This design was run with modified .lib files in place of the original ASAP7 PDK's. Gate delays, capacitances and power were changed (see the excerpt below), so these are not the results of the original ASAP7. The PDK's .lef, .gds and wire RC files are unchanged.

**src/rtl/ls_ctrl12.sv**
```systemverilog
// ls_ctrl12: load/store sequencer with alignment check, bounded dm req/ack wait and write-back strobe
module ls_ctrl12 #(
   parameter int DATA_W  = 32,
   parameter int ADDR_W  = 12,
   parameter int TIMEOUT = 16
) (
   input  logic              clk,
   input  logic              reset,
   input  logic              ls_valid,
   input  logic              ls_is_store,
   input  logic [ADDR_W-1:0] alu_result,
   input  logic [DATA_W-1:0] store_data,
   input  logic [4:0]        rd_addr,
   output logic              ls_ready,
   output logic              dm_req,
   output logic              dm_we,
   output logic [ADDR_W-1:0] dm_addr,
   output logic [DATA_W-1:0] dm_wdata,
   input  logic              dm_ack,
   input  logic [DATA_W-1:0] dm_rdata,
   output logic              wb_en,
   output logic [4:0]        wb_addr,
   output logic [DATA_W-1:0] wb_data,
   output logic              done,
   output logic              err,
   output logic [1:0]        err_code
);
   typedef enum logic [2:0] {IDLE, ACCESS, WB, DONE, ERR} state_t;
   localparam logic [7:0] LAST = 8'(TIMEOUT - 1);
   state_t     state;
   logic [7:0] cnt;
   logic [4:0] rd_q;
   // every output is set on the transition into the state that owns it, so none depends on inputs combinationally
   always_ff @(posedge clk or negedge reset) begin
      if (!reset) begin
         state    <= IDLE;
         cnt      <= '0;
         rd_q     <= '0;
         ls_ready <= 1'b1;
         dm_req   <= 1'b0;
         dm_we    <= 1'b0;
         dm_addr  <= '0;
         dm_wdata <= '0;
         wb_en    <= 1'b0;
         wb_addr  <= '0;
         wb_data  <= '0;
         done     <= 1'b0;
         err      <= 1'b0;
         err_code <= '0;
      end else begin
         wb_en <= 1'b0;
         done  <= 1'b0;
         err   <= 1'b0;
         case (state)
            IDLE: if (ls_valid) begin
               dm_addr  <= alu_result;
               dm_wdata <= store_data;
               rd_q     <= rd_addr;
               cnt      <= '0;
               ls_ready <= 1'b0;
               if (alu_result[1:0] != 2'b00) begin
                  state    <= ERR;
                  err      <= 1'b1;
                  err_code <= 2'b01;
               end else begin
                  state    <= ACCESS;
                  dm_req   <= 1'b1;
                  dm_we    <= ls_is_store;
                  err_code <= 2'b00;
               end
            end
            ACCESS: if (dm_ack) begin
               dm_req <= 1'b0;
               dm_we  <= 1'b0;
               done   <= 1'b1;
               state  <= dm_we ? DONE : WB;
               if (!dm_we) begin
                  wb_en   <= 1'b1;
                  wb_addr <= rd_q;
                  wb_data <= dm_rdata;
               end
            end else if (cnt == LAST) begin
               dm_req   <= 1'b0;
               dm_we    <= 1'b0;
               err      <= 1'b1;
               err_code <= 2'b10;
               state    <= ERR;
            end else begin
               cnt <= cnt + 8'd1;
            end
            default: begin
               state    <= IDLE;
               ls_ready <= 1'b1;
            end
         endcase
      end
   end
endmodule

```
**config.mk**
```make
export PLATFORM = asap7
export DESIGN_NAME = ls_ctrl12
export DESIGN_NICKNAME = d
export VERILOG_FILES = /design/src/rtl/ls_ctrl12.sv
export SDC_FILE = /design/constraint.sdc
export NUM_CORES = 1
export LEC_CHECK = 0
export BUFFER_PORTS_ARGS = -buffer_cell BUFx2_ASAP7_75t_R
export CAP_MARGIN = 30
export CELL_PAD_IN_SITES_DETAIL_PLACEMENT = 1
export CELL_PAD_IN_SITES_GLOBAL_PLACEMENT = 1
export CORE_ASPECT_RATIO = 0.5
export CORE_MARGIN = 1
export CORE_UTILIZATION = 40
export CORNER = WC
export CTS_BUF_LIST = BUFx2_ASAP7_75t_R BUFx4_ASAP7_75t_R BUFx8_ASAP7_75t_R
export CTS_CLUSTER_SIZE = 25
export DETAILED_ROUTE_END_ITERATION = 10
export GPL_TIMING_DRIVEN = 0
export PLACE_DENSITY = 0.87
export SLEW_MARGIN = 20
export SYNTH_ARGS = -nofsm -noshare
export SYNTH_HDL_FRONTEND = slang
export SYNTH_SLANG_ARGS = --single-unit
export WC_NLDM_LIB_FILES = /design/modified/asap7sc7p5t_AO_RVT_SS_nldm_211120.lib /design/modified/asap7sc7p5t_INVBUF_RVT_SS_nldm_220122.lib /design/modified/asap7sc7p5t_OA_RVT_SS_nldm_211120.lib /design/modified/asap7sc7p5t_SIMPLE_RVT_SS_nldm_211120.lib /design/modified/asap7sc7p5t_SEQ_RVT_SS_nldm_220123.lib
```
**constraint.sdc**
```tcl
# times in ps, capacitances in fF
create_clock -name clk -period 750 [get_ports clk]
set_clock_uncertainty 10 [all_clocks]
set_input_delay 150 -clock clk [delete_from_list [all_inputs] [get_ports clk]]
set_output_delay 150 -clock clk [all_outputs]
set_load 1 [all_outputs]
```
**asap7_excerpts/config.mk**
```make
# Excerpt of asap7/config.mk
# The design's config.mk overrides what is set with ?=.
export DONT_USE_CELLS          = *x1p*_ASAP7* *xp*_ASAP7*
export DONT_USE_CELLS          += SDF* ICG*
export MIN_ROUTING_LAYER       ?= M2
export MIN_CLK_ROUTING_LAYER   ?= M4
export MAX_ROUTING_LAYER       ?= M7
```
**asap7_excerpts/tech.lef**
```lef
# Excerpt of asap7/lef/asap7_tech_1x_201209.lef
LAYER M2
  TYPE ROUTING ;
  DIRECTION HORIZONTAL ;
  WIDTH 0.018 ;
  PITCH 0.045 0.036 ;
END M2
LAYER M3
  TYPE ROUTING ;
  DIRECTION VERTICAL ;
  PITCH 0.036 ;
  WIDTH 0.018 ;
END M3
LAYER M4
  TYPE ROUTING ;
  DIRECTION HORIZONTAL ;
  PITCH 0.048 ;
  WIDTH 0.024 ;
END M4
LAYER M5
  TYPE ROUTING ;
  DIRECTION VERTICAL ;
  PITCH 0.048 ;
  WIDTH 0.024 ;
END M5
LAYER M6
  TYPE ROUTING ;
  DIRECTION HORIZONTAL ;
  PITCH 0.064 ;
  WIDTH 0.032 ;
END M6
LAYER M7
  TYPE ROUTING ;
  DIRECTION VERTICAL ;
  PITCH 0.064 ;
  WIDTH 0.032 ;
  TYPE ROUTING ;
  DIRECTION VERTICAL ;
END M7
# Excerpt of asap7/lef/asap7sc7p5t_28_R_1x_220121a.lef
SITE asap7sc7p5t
  CLASS CORE ;
  SIZE 0.054 BY 0.270 ;
END asap7sc7p5t
```
**asap7_excerpts/setRC.tcl**
```tcl
# Excerpt of asap7/setRC.tcl
# kohm/um and fF/um, for estimates until the routed wires are extracted.
set_layer_rc -layer M2 -resistance 4.62311E-02 -capacitance 1.84542E-01
set_layer_rc -layer M3 -resistance 3.63251E-02 -capacitance 1.53955E-01
set_layer_rc -layer M4 -resistance 2.03083E-02 -capacitance 1.89434E-01
set_layer_rc -layer M5 -resistance 1.93005E-02 -capacitance 1.71593E-01
set_layer_rc -layer M6 -resistance 1.18619E-02 -capacitance 1.76146E-01
set_layer_rc -layer M7 -resistance 1.25311E-02 -capacitance 1.47030E-01
set_wire_rc -signal -resistance 3.23151E-02 -capacitance 1.73323E-01
set_wire_rc -clock -resistance 5.13971E-02 -capacitance 1.44549E-01
```
**asap7_excerpts/modified/cells.lib**
```liberty
/* Modified .lib (not the original ASAP7 values) */
/* An excerpt, not the whole library; the values are the modified ones that the flow read. It holds,
   for a selection of cell families, the type with the most total area after synthesis of the first
   run. It also covers part of the worst setup path after layout of the first run. Delay tables are
   given for some arcs of that path, cut to the rows and columns near its slews and loads. Further
   tables are examples, with their first few index points only. All files have the units and
   conditions of the first. Other cells, attributes and tables are omitted. */
/* /design/modified/asap7sc7p5t_AO_RVT_SS_nldm_211120.lib (modified) */
library (asap7sc7p5t_AO_RVT_SS_nldm_211120) {
  delay_model : table_lookup;
  capacitive_load_unit (1,ff);
  leakage_power_unit : "1pW";
  time_unit : "1ps";
  voltage_unit : "1V";
  nom_voltage : 0.63;
  lu_table_template (delay_template_7x7_x1) {
    variable_1 : input_net_transition;
    variable_2 : total_output_net_capacitance;
  }
  power_lut_template (power_template_7x7_x1) {
    variable_1 : input_transition_time;
    variable_2 : total_output_net_capacitance;
  }
  cell (AO21x1_ASAP7_75t_R) {
    area : 0.08748;
    leakage_power () {
      value : 2600.78;
    }
    pin (Y) {
      direction : output;
      function : "(A1 * A2) + (B)";
      timing () {
        related_pin : "A1";
        timing_sense : positive_unate;
        timing_type : combinational;
        cell_rise (delay_template_7x7_x1) {
          index_1 ("5, 10, 20");
          index_2 ("0.72, 1.44, 2.88");
          values ( \
            "27.2287, 33.0228, 43.6978", \
            "28.6221, 34.4197, 45.0931", \
            "31.3171, 37.0768, 47.7538" \
          );
        }
      }
      internal_power () {
        related_pin : "B";
        when : "(!A1 * !A2)";
        rise_power (power_template_7x7_x1) {
          index_1 ("5, 10");
          index_2 ("0.72, 1.44, 2.88");
          values ( \
            "0.078439, 0.0810122, 0.0829787", \
            "0.0761669, 0.0788396, 0.080992" \
          );
        }
      }
    }
    pin (A1) {
      direction : input;
      capacitance : 0.43733;
    }
    pin (A2) {
      direction : input;
      capacitance : 0.449014;
    }
    pin (B) {
      direction : input;
      capacitance : 0.44977;
    }
  }
}
/* /design/modified/asap7sc7p5t_INVBUF_RVT_SS_nldm_220122.lib (modified) */
library (asap7sc7p5t_INVBUF_RVT_SS_nldm_211120) {
  lu_table_template (delay_template_7x7_x1) {
    variable_1 : input_net_transition;
    variable_2 : total_output_net_capacitance;
  }
  power_lut_template (power_template_7x7_x1) {
    variable_1 : input_transition_time;
    variable_2 : total_output_net_capacitance;
  }
  cell (BUFx2_ASAP7_75t_R) {
    area : 0.0729;
    leakage_power () {
      value : 2847.71;
    }
    pin (Y) {
      direction : output;
      function : "A";
      timing () {
        related_pin : "A";
        timing_sense : positive_unate;
        timing_type : combinational;
        cell_rise (delay_template_7x7_x1) {
          index_1 ("10, 20");
          index_2 ("1.44, 2.88, 5.76");
          values ( \
            "25.252, 30.3606, 39.5393", \
            "28.7011, 33.7636, 43.0463" \
          );
        }
      }
    }
    pin (A) {
      direction : input;
      capacitance : 0.359615;
    }
  }
  cell (INVx1_ASAP7_75t_R) {
    area : 0.04374;
    leakage_power () {
      value : 806.16;
    }
    pin (Y) {
      direction : output;
      function : "!A";
      internal_power () {
        related_pin : "A";
        rise_power (power_template_7x7_x1) {
          index_1 ("5, 10");
          index_2 ("0.72, 1.44");
          values ( \
            "0.139024, 0.14117", \
            "0.13505, 0.138109" \
          );
        }
      }
    }
    pin (A) {
      direction : input;
      capacitance : 0.457225;
    }
  }
  cell (INVx2_ASAP7_75t_R) {
    area : 0.05832;
    pin (Y) {
      direction : output;
      function : "!A";
      timing () {
        related_pin : "A";
        timing_sense : negative_unate;
        timing_type : combinational;
        cell_fall (delay_template_7x7_x1) {
          index_1 ("40, 80");
          index_2 ("2.88, 5.76");
          values ( \
            "33.7922, 46.6349", \
            "46.2217, 64.0936" \
          );
        }
      }
    }
    pin (A) {
      direction : input;
      capacitance : 0.876394;
    }
  }
}
/* /design/modified/asap7sc7p5t_OA_RVT_SS_nldm_211120.lib (modified) */
library (asap7sc7p5t_OA_RVT_SS_nldm_211120) {
  lu_table_template (delay_template_7x7_x1) {
    variable_1 : input_net_transition;
    variable_2 : total_output_net_capacitance;
  }
  cell (OA21x2_ASAP7_75t_R) {
    area : 0.10206;
    leakage_power () {
      value : 2221.16;
    }
    pin (Y) {
      direction : output;
      function : "(A1 * B) + (A2 * B)";
      timing () {
        related_pin : "A1";
        timing_sense : positive_unate;
        timing_type : combinational;
        cell_rise (delay_template_7x7_x1) {
          index_1 ("5, 10, 20");
          index_2 ("1.44, 2.88");
          values ( \
            "39.8604, 47.5193", \
            "41.8815, 49.551", \
            "46.4385, 54.0714" \
          );
        }
      }
    }
    pin (A1) {
      direction : input;
      capacitance : 0.461705;
    }
    pin (A2) {
      direction : input;
      capacitance : 0.488632;
    }
    pin (B) {
      direction : input;
      capacitance : 0.478447;
    }
  }
}
/* /design/modified/asap7sc7p5t_SIMPLE_RVT_SS_nldm_211120.lib (modified) */
library (asap7sc7p5t_SIMPLE_RVT_SS_nldm_211120) {
  lu_table_template (delay_template_7x7_x1) {
    variable_1 : input_net_transition;
    variable_2 : total_output_net_capacitance;
  }
  cell (AND2x2_ASAP7_75t_R) {
    area : 0.08748;
    leakage_power () {
      value : 3613.54;
    }
    pin (Y) {
      direction : output;
      function : "(A * B)";
    }
    pin (A) {
      direction : input;
      capacitance : 0.443021;
    }
    pin (B) {
      direction : input;
      capacitance : 0.485484;
    }
  }
  cell (AND5x1_ASAP7_75t_R) {
    area : 0.11664;
    pin (Y) {
      direction : output;
      function : "(A * B * C * D * E)";
      timing () {
        related_pin : "D";
        timing_sense : positive_unate;
        timing_type : combinational;
        cell_rise (delay_template_7x7_x1) {
          index_1 ("80, 160");
          index_2 ("5.76, 11.52");
          values ( \
            "134.39, 183.137", \
            "147.5, 196.746" \
          );
        }
      }
    }
    pin (A) {
      direction : input;
      capacitance : 0.476214;
    }
    pin (B) {
      direction : input;
      capacitance : 0.428755;
    }
    pin (C) {
      direction : input;
      capacitance : 0.427444;
    }
    pin (D) {
      direction : input;
      capacitance : 0.427159;
    }
    pin (E) {
      direction : input;
      capacitance : 0.464799;
    }
  }
  cell (NAND2x1_ASAP7_75t_R) {
    area : 0.08748;
    leakage_power () {
      value : 1356.47;
    }
    pin (Y) {
      direction : output;
      function : "(!A) + (!B)";
    }
    pin (A) {
      direction : input;
      capacitance : 0.897152;
    }
    pin (B) {
      direction : input;
      capacitance : 0.896711;
    }
  }
  cell (NAND2x2_ASAP7_75t_R) {
    area : 0.1458;
    pin (Y) {
      direction : output;
      function : "(!A) + (!B)";
      timing () {
        related_pin : "A";
        timing_sense : negative_unate;
        timing_type : combinational;
        cell_rise (delay_template_7x7_x1) {
          index_1 ("40, 80, 160");
          index_2 ("5.76, 11.52, 23.04");
          values ( \
            "50.0232, 72.1724, 116.026", \
            "66.7949, 89.8268, 134.108", \
            "90.8629, 122.288, 170.309" \
          );
        }
      }
    }
    pin (A) {
      direction : input;
      capacitance : 1.73748;
    }
    pin (B) {
      direction : input;
      capacitance : 1.85362;
    }
  }
  cell (NOR2x1_ASAP7_75t_R) {
    area : 0.08748;
    leakage_power () {
      value : 1447.21;
    }
    pin (Y) {
      direction : output;
      function : "(!A * !B)";
      timing () {
        related_pin : "A";
        timing_sense : negative_unate;
        timing_type : combinational;
        cell_rise (delay_template_7x7_x1) {
          index_1 ("5, 10, 20");
          index_2 ("0.72, 1.44, 2.88");
          values ( \
            "19.5226, 26.0327, 38.9109", \
            "21.8075, 28.366, 41.2971", \
            "25.7631, 32.3705, 45.3803" \
          );
        }
      }
    }
    pin (A) {
      direction : input;
      capacitance : 0.996617;
    }
    pin (B) {
      direction : input;
      capacitance : 1.01299;
    }
  }
  cell (OR2x2_ASAP7_75t_R) {
    area : 0.08748;
    pin (Y) {
      direction : output;
      function : "(A) + (B)";
      timing () {
        related_pin : "B";
        timing_sense : positive_unate;
        timing_type : combinational;
        cell_rise (delay_template_7x7_x1) {
          index_1 ("20, 40");
          index_2 ("1.44, 2.88");
          values ( \
            "31.2032, 36.5952", \
            "38.2179, 43.59" \
          );
        }
      }
    }
    pin (A) {
      direction : input;
      capacitance : 0.397349;
    }
    pin (B) {
      direction : input;
      capacitance : 0.40893;
    }
  }
  cell (OR3x1_ASAP7_75t_R) {
    area : 0.08748;
    leakage_power () {
      value : 1117.62;
    }
    pin (Y) {
      direction : output;
      function : "(A) + (B) + (C)";
    }
    pin (A) {
      direction : input;
      capacitance : 0.46131;
    }
    pin (B) {
      direction : input;
      capacitance : 0.429159;
    }
    pin (C) {
      direction : input;
      capacitance : 0.429596;
    }
  }
  cell (TIEHIx1_ASAP7_75t_R) {
    area : 0.04374;
    leakage_power () {
      value : 1.64764;
    }
    pin (H) {
      direction : output;
      function : "1";
    }
  }
}
/* /design/modified/asap7sc7p5t_SEQ_RVT_SS_nldm_220123.lib (modified) */
library (asap7sc7p5t_SEQ_RVT_SS_nldm_220123) {
  lu_table_template (delay_template_7x7) {
    variable_1 : input_net_transition;
    variable_2 : total_output_net_capacitance;
  }
  power_lut_template (passive_power_template_7x1) {
    variable_1 : input_transition_time;
  }
  cell (DFFASRHQNx1_ASAP7_75t_R) {
    area : 0.37908;
    leakage_power () {
      value : 4565;
    }
    pin (QN) {
      direction : output;
      function : "IQN";
      timing () {
        related_pin : "CLK";
        timing_sense : non_unate;
        timing_type : rising_edge;
        cell_rise (delay_template_7x7) {
          index_1 ("10, 20, 40");
          index_2 ("1.44, 2.88");
          values ( \
            "80.2747, 92.9446", \
            "83.7772, 96.4487", \
            "90.2838, 102.953" \
          );
        }
      }
    }
    pin (CLK) {
      direction : input;
      capacitance : 0.321147;
      internal_power () {
        when : "(!D * !RESETN * !SETN * !QN)";
        rise_power (passive_power_template_7x1) {
          index_1 ("5, 10, 20");
          values ( \
            "0.201655, 0.200161, 0.197796" \
          );
        }
      }
    }
    pin (D) {
      direction : input;
      capacitance : 0.39058;
    }
    pin (RESETN) {
      direction : input;
      capacitance : 0.520979;
    }
    pin (SETN) {
      direction : input;
      capacitance : 0.759543;
    }
    ff (IQN,IQNN) {
      clear : "!SETN";
      clocked_on : "CLK";
      next_state : "!D";
      preset : "!RESETN";
    }
  }
}
```
(results with the modified .lib)
* Word-level counts from Yosys, hierarchy flattened *
Index checks and enable logic that the tools add are counted.

word-level totals
  register bits = 105
  bits of input ports = 86
  logic and storage cells = 70

operators by class
  add/subtract/negate cells = 1
  equality and inequality tests = 8
  mux-type cells = 35
  bitwise operators = 2
  reductions and logical operators = 10

operators by type and width
  cell                                                 count
  two-way mux 8 bit                                    3
  two-way mux 1 bit                                    18
  one-hot mux 8 bit (2 select lines)                   1
  two-way mux 3 bit                                    4
  AND reduction 4 bit                                  3
  != test 2 bit, second input constant                 5
  adder 8 x 1 -> 8 bit, second input constant          1
  equality test 8 x 4 -> 1 bit, second input constant  1
  one-hot mux 1 bit (2 select lines)                   4
  two-way mux 2 bit                                    3
  one-hot mux 3 bit (2 select lines)                   1
  AND reduction 2 bit                                  3
  one-hot mux 2 bit (2 select lines)                   1
  nonzero test 2 bit                                   2
  equality test 3 x 1 -> 1 bit, second input constant  1
  zero test 3 bit                                      1
  != test 3 bit, second input constant                 1
  AND reduction 3 bit                                  1
  NOT 1 bit                                            2

* Depth between registers and ports, before layout *
Gate-level depths: netlist of the first run.

  word-level depth = 4
  mapped depth = 8
  mapped depth without buffers = 6

* Worst setup path before layout of the first run *
Ideal clock, no wire load.

  kind = in2reg
  start point = in dm_ack
  end point = reg cnt[6]
  library setup time = 30.9 ps
  arrival time = 443.0 ps
  data required time = 709.1 ps
  slack = 266.1 ps
  stages on the path = 7
  path buffers = 3
  path through = BUFx3 OR3x1 BUFx5 NAND2x2 AND5x1 OR2x2 BUFx2

on the way
  longest elaborated chain between the ends = 2

RTL lines
  what                                  RTL line  RTL
  start, declared                       19        input logic dm_ack,
  != test 2 bit (no source line)        -
  AND reduction 4 bit (no source line)  -
  end signal, assigned                  89        cnt <= cnt + 8'd1;
  end, declared                         31        logic [7:0] cnt;

No other way between the ends.
A chain may end at the register's enable or synchronous reset.

* Final worst setup path of the first run *
  start point = reg state[0]
  end point = reg cnt[6]

on the way
  longest elaborated chain between the ends = 3

RTL lines
  what                                                                  RTL line  RTL
  start, declared                                                       30        state_t state;
  start signal, assigned                                                76        state <= dm_we ? DONE : WB;
  equality test 3 x 1 -> 1 bit or zero test 3 bit (tied branches)       54        case (state)
  != test 2 bit (no source line) or nonzero test 2 bit (tied branches)  -
  AND reduction 4 bit (no source line)                                  -

Several ways; a longest one is shown, not always the timed one.

* Cells and area after synthesis of the first run, for the excerpt's cell types *
instances and area
  library cell      count  area of all instances (um^2)
  DFFASRHQNx1       105    39.803
  AO21x1            83     7.261
  INVx1             98     4.287
  AND2x2            44     3.849
  BUFx2             22     1.604
  OA21x2            12     1.225
  NAND2x1           10     0.875
  NOR2x1            10     0.875
  OR3x1             4      0.350
  NAND2x2           2      0.292
  OR2x2             3      0.262
  AND5x1            2      0.233
  INVx2             3      0.175
  TIEHIx1           1      0.044
  other types (20)  74     7.742
  total             473    68.876

* Worst setup path after layout of the first run, arc by arc *
With extracted wires. A load is pins plus wire; the timer also models wire resistance, so a delay can differ from the table's value at that load.

launch
  kind = reg2reg
  launch clock arrival = 85.3 ps

arcs
  library cell  timing arc  transitions   input wire delay (ps)  input slew (ps)  output load (fF)  cell delay (ps)
  DFFASRHQNx1   CLK -> QN   rise -> rise  0.0                    37.6             2.70              100.4
  INVx2         A -> Y      rise -> fall  0.4                    56.8             4.47              47.1
  OR3x1         A -> Y      fall -> fall  0.1                    54.3             3.16              68.9
  NAND2x2       A -> Y      fall -> rise  0.4                    44.8             8.19              61.0
  AND5x1        D -> Y      rise -> rise  1.3                    87.6             0.56              91.6
  OR2x2         B -> Y      rise -> rise  0.1                    30.9             0.61              31.9
  BUFx2         A -> Y      rise -> rise  0.1                    12.2             0.43              22.4

at the end point
  arrival time = 511.1 ps
  data required time = 801.3 ps
  slack = 290.2 ps

(results with the modified .lib)
==> results.toml, run 1 <==
[synth]
ys_seq_area_share_pct = 57.8
yosys.area_share.simple_pct = 16.1
synth.distinct_cells = 34
netlist_instances = 473
synth_area_per_cell_sq_um = 0.146
synth_fa_ha_area_share_pct = 0
synth_compound_area_share_pct = 15.5
ys_seq_elements = 105
synth_xor_area_share_pct = 0
synth_comb_area_leader = "simple AND/OR/NAND/NOR gates"
yosys_warnings = 1
netlist_area_sq_um = 68.9

[cts]
cts_tree = "built"
cts_made_buffers = 9
clkSinkCount = 105
cts_resized = 0
clock_latency_ps = 86
cts_setup_buffers = 0
htree_levels = 3
cts-root-buf = "BUFx4"
clkTransAtPathRegs_ps = 41
clk_path_buf_depth = 2
hold_buffers = 0

[sta]
rsz0062_at_grt = "no"
fin_ws_ps = 290
hold_ws_ps = 48.8
fmax_mhz = 2180
setup_viol = 0
relSlewSlack_pct = 72.6
timing.final.crit_period_ps = 460
finalSetupTns_ps = 0
finalHoldViolCount = 0
timing.final.crit_share_pct = 61.3
tightest_slew_ps = 87.6
slew_viol_final = 0

[global_route]
grt_pass1_vias = 5144
overflow = 0
grt_first_pass_wirelength_microns = 2520
use_m4_pct = 2.06
grtUsagem2_pct = 17.8
top_usage_layer = "M3"
grtUsagem3_pct = 18.0
grtUsageTotal_pct = 8.49
grt_max_degree = 48

[route]
first_pass_iters = 4
first_iter_violations = 111
drc = 0
via_count = 5140
ant_nets = 0
wl_per_cell_microns = 1.90
via_per_inst = 6.15
routed_wl_microns = 1590

[layout]
final_common_cell = "BUFx2"
nFillCells = 1231
final_cell_mix = "BUFx2 (194), DFFASRHQNx1 (105), TIEHIx1 (105)"
area_growth_syn_to_layout_pct = 31.4
diodes = 0
drive_gt1_share_pct = 38.7
fin_cells = 836
nNetsFinal = 849

[setup_path]
crit_arrival_ps = 511
worstPathMaxFanout = 9
path_class = "reg -> reg"
cp-start-kind = "register"
end_kind = "register"
cp.required_ps = 801

[power]
p_per_area_nw_per_um2 = 4960
ir_worst_vdd_mv = 1.14
p_leak_uw = 1.20

[run]
max_cap_viol_count = 0

[place]
dpl.cell_count = 820
gp_congestion = 0.563
dp_hpwl_microns = 1250
place_ws_ps = 245
portBuffers = 173

[die]
die_area_sq_um = 232
core_area_sq_um = 170
die_x_microns = 20.6
dieHeight_microns = 11.3
row_count = 34
io_pins = 175
start_util_pct = 40.5

[status]
status = "finished, final reports clean"

[hold_path]
hp-class = "in -> async"
kinds of logic (layout without fill, tap and decap cells):
kind of cell	count (synthesis)	count (layout)
flops	105	105
buf+inv	134	325
compound gates	113	113
simple gates	120	120
other cells	1	105
final cells by class:
type	count	area [sq um]	area share [%]
sequential	105	39.8	44.0
multi-input combinational	233	21.8	24.1
timing repair buffer	175	13.3	14.7
tie	105	4.59	5.08
inverter	101	4.46	4.93
buffer	33	2.80	3.09
tap	68	1.98	2.19
clock buffer	9	0.919	1.02
clock inverter	7	0.846	0.935
through the flow:
step	power [uW]	utilization [%]	cell area (sq um)
after floorplan	317	-	73.4
after global placement	389	51.8	88.0
after detailed placement	394	52.2	88.7
after CTS	454	53.2	90.5
after global routing	469	53.2	90.5
final	449	53.2	90.5
critical path: stages (launching register included):
cell	delay (ps)
DFFASRHQNx1	100
INVx2	47
OR3x1	69
NAND2x2	61
AND5x1	92
OR2x2	32
BUFx2	22
power breakdown:
group	switching [uW]	internal, uW	total (uW)
clock	36.5	23.8	60.4
sequential	13.3	176	190
combinational	86.7	111	199
state kept, by name, indices dropped and copies added, names as in the netlist, 2 cells and up:
| register | flops |
|---|---|
| rd_q | 5 |
| state | 3 |
| cnt | 8 |
| err_code | 2 |
| dm_wdata | 32 |
| dm_addr | 12 |
| wb_addr | 5 |
| wb_data | 32 |
Yosys cell counts (all sizes together):
library cell / n / area (sq um)
DFFASRHQN: 105 / 39.8
OR4: 2 / 0.204
AND4: 1 / 0.117
AND5: 2 / 0.233
AOI21: 3 / 0.350
OAI21: 6 / 0.700
AND3: 38 / 3.44
NOR3: 1 / 0.160
AO21: 85 / 7.46
AO32: 1 / 0.117
OA21: 12 / 1.22
AND2: 45 / 3.99
AO22: 1 / 0.146
OR2: 4 / 0.379
OR3: 4 / 0.350
OAI22: 2 / 0.292
NAND2: 12 / 1.17
AO221: 2 / 0.292
BUF: 33 / 2.80
OA211: 1 / 0.117
INV: 101 / 4.46
NOR2: 11 / 1.02
TIEHI: 1 / 0.0437
worst paths after layout:
| kind | from | endpoint | slack, ps | depth (start not counted) |
|---|---|---|---|---|
| max in group asynchronous | reset | ls_ready | 534 | 3 |
| worst min-delay path | reset | wb_data[30] | 49 | 1 |
| min in group clk | err_code[1] | err_code[1] | 72 | 1 |
| worst max-delay path | state[0] | cnt[6] | 290 | 6 |
| worst max register to register | state[0] | cnt[6] | 290 | 6 |
| worst min register to register | err_code[1] | err_code[1] | 72 | 1 |
layer usage:
layer | wire length, microns | up-vias | part of all wire [%]
M7 | 0 | - | 0
M6 | 0 | 0 | 0
M5 | 127 | 0 | 8.0
M4 | 104 | 143 | 6.5
M3 | 787 | 299 | 49
M2 | 570 | 2758 | 36
M1 | - | 1940 | -
Power figures use the tool's default switching activity.
==> run 2, diff against run 1 <==
Clock period 750 ps to 453 ps, I/O delays scaled along.
(results with the modified .lib)
==> run 2 against run 1 <==
Against the previous run: global-route usage up 0.085 points; core utilization up 0.66 points; first-iteration DRC count down 23%; critical endpoint is now dm_we; largest power group unchanged.
==> results.toml, run 2 (synthesis gave the netlist of run 1 again) <==
[setup_path]
end_kind = "register"
worstPathMaxFanout = 7
rr_startpoint = "cnt[4]"
cpPeakStageDelay_ps = 85
reg2reg_depth = 6
cp-start-kind = "register"
path_class = "reg -> reg"
cp_cell_sequence = "BUFx6f, AND4x2, AND3x4, OA211x2, AND3x1, AO21x2"
cp_slowest_cell = "DFFASRHQNx1"
endpoint = "dm_we"
regToRegEndpoint = "dm_we"
cp-startpoint = "cnt[4]"
cp.required_ps = 501
reg2reg_slack_ps = 6
crit_arrival_ps = 495

[power]
p_leak_uw = 1.25
clkPwrFrac_pct = 13.4
switching_power_uw = 227
netSwitchingFraction_pct = 30.5
seq_power_share_pct = 42.1
internal_power_uw = 517
ir_worst_vdd_mv = 1.83
p_comb_share_pct = 44.5
power.total_uw = 746
p_per_area_nw_per_um2 = 8140

[sta]
timing.final.crit_period_ps = 447
finalHoldViolCount = 0
fin_ws_ps = 5.55
slew_viol_final = 0
timing.final.crit_share_pct = 98.8
fmax_mhz = 2230
relSlewSlack_pct = 74.4
rsz0062_at_grt = "yes"
finalSetupTns_ps = 0
tightest_slew_ps = 82.1
setup_viol = 0

[place]
portBuffers = 173
gp_congestion = 0.563
dp_hpwl_microns = 1250
dpl.cell_count = 820
place_ws_ps = 3.76

[global_route]
grtUsageTotal_pct = 8.58
grt_pass1_vias = 5162
overflow = 0
grt_max_degree = 48
grt_first_pass_wirelength_microns = 2550

[layout]
nNetsFinal = 857
regArea_sq_um = 39.8
final_core_util_pct = 53.9
diodes = 0
nFillCells = 1230
final_cell_mix = "BUFx2 (195), DFFASRHQNx1 (105), TIEHIx1 (105)"
fin_cells = 844
largestRegisters = "dm_wdata (32), wb_data (32), dm_addr (12)"
drive_gt1_share_pct = 39.4
multi_input_area_sq_um = 21.8
area_growth_syn_to_layout_pct = 33.0
final_common_cell = "BUFx2"

[cts]
cts_tree = "built"
cts_made_buffers = 9
htree_levels = 3
clock_latency_ps = 87
cts-root-buf = "BUFx4"
clkSinkCount = 105
clkTransAtPathRegs_ps = 40
clk_path_buf_depth = 2

[die]
dieHeight_microns = 11.3
die_x_microns = 20.6
core_area_sq_um = 170
io_pins = 175
start_util_pct = 40.5
row_count = 34
die_area_sq_um = 232

[route]
via_count = 5236
wl_per_cell_microns = 1.92
via_per_inst = 6.20
routed_wl_microns = 1620
first_iter_violations = 86
ant_nets = 0
drc = 0
first_pass_iters = 4

[status]
status = "finished, final reports clean"

[run]
max_cap_viol_count = 0

[hold_path]
hp-class = "in -> async"
==> run 2: cell count changes in the layout (fill, tap and decap cells not counted) <==
cell    change
BUFx6f      +7
INVx3       +1
INVx1       -1
BUFx2       +1
==> run 2: worst min-delay path by stage <==
| stage | startpoint | slack, ps | end | cells past startpoint |
|---|---|---|---|---|
| finish | reset | 12 | wb_data[30] | 2 |
| global route | reset | 7 | wb_data[30] | 2 |
| CTS | reset | 9 | wb_data[30] | 2 |
| detailed placement | err_code[1] | 73 | err_code[1] | 1 |
| global placement | err_code[0] | 71 | err_code[0] | 1 |
| floorplan | reset | 40 | ls_ready | 0 |
==> run 2: metal layers <==
metal | part of all wire (%) | vias to the layer above | wire length (microns) | global-route usage (%)
M1 | - | 1956 | - | -
M7 | 0 | - | 0 | 0
M3 | 50 | 312 | 804 | 18.2
M2 | 36 | 2825 | 577 | 17.9
M6 | 0 | 0 | 0 | 0
M5 | 7.9 | 0 | 128 | 3.83
M4 | 6.7 | 143 | 109 | 2.11
==> run 2: layout make-up <==
class                           count  share of cell area [%]
Sequential cell                   105                    43.5
Tap cell                           68                    2.16
Timing Repair Buffer              183                    15.7
Tie cell                          105                    5.01
Clock buffer                        9                    1.00
Buffer                             33                    3.06
Multi-Input combinational cell    233                    23.8
Inverter                          101                    4.90
Clock inverter                      7                   0.923
==> run 2: metrics by stage <==
step           hold slack, ps  cell area [sq um]
6_report                 11.9               91.6
3_3_place_gp             71.3               88.0
5_1_grt                  6.89               91.6
4_1_cts                  9.33               91.0
2_1_floorplan            40.3               73.4
3_5_place_dp             73.2               88.7
==> run 2: timing repair <==
action / CTS / global route
pin swaps: 1 / 2
endpoints found under the setup margin: 2 / 10
resized for setup: 0 / 2
setup buffers: 3 / 4
endpoints found under the hold margin: 24 / 0
hold buffers: 1 / 0
==> run 2: critical path, delay by kind of cell (launching register included) <==
kind	cells	cell delay [ps]
buf+inv	1	31
flops	1	85
compound gates	2	93
simple gates	3	198
==> run 2: power groups by stage <==
| stage | registers [uW] | logic, uW | clock network [uW] |
|---|---|---|---|
| floorplan | 316 | 208 | 0 |
| global route | 318 | 353 | 108 |
| finish | 314 | 332 | 100 |
| global placement | 319 | 325 | 0 |
| detailed placement | 320 | 331 | 0 |
| CTS | 314 | 336 | 102 |
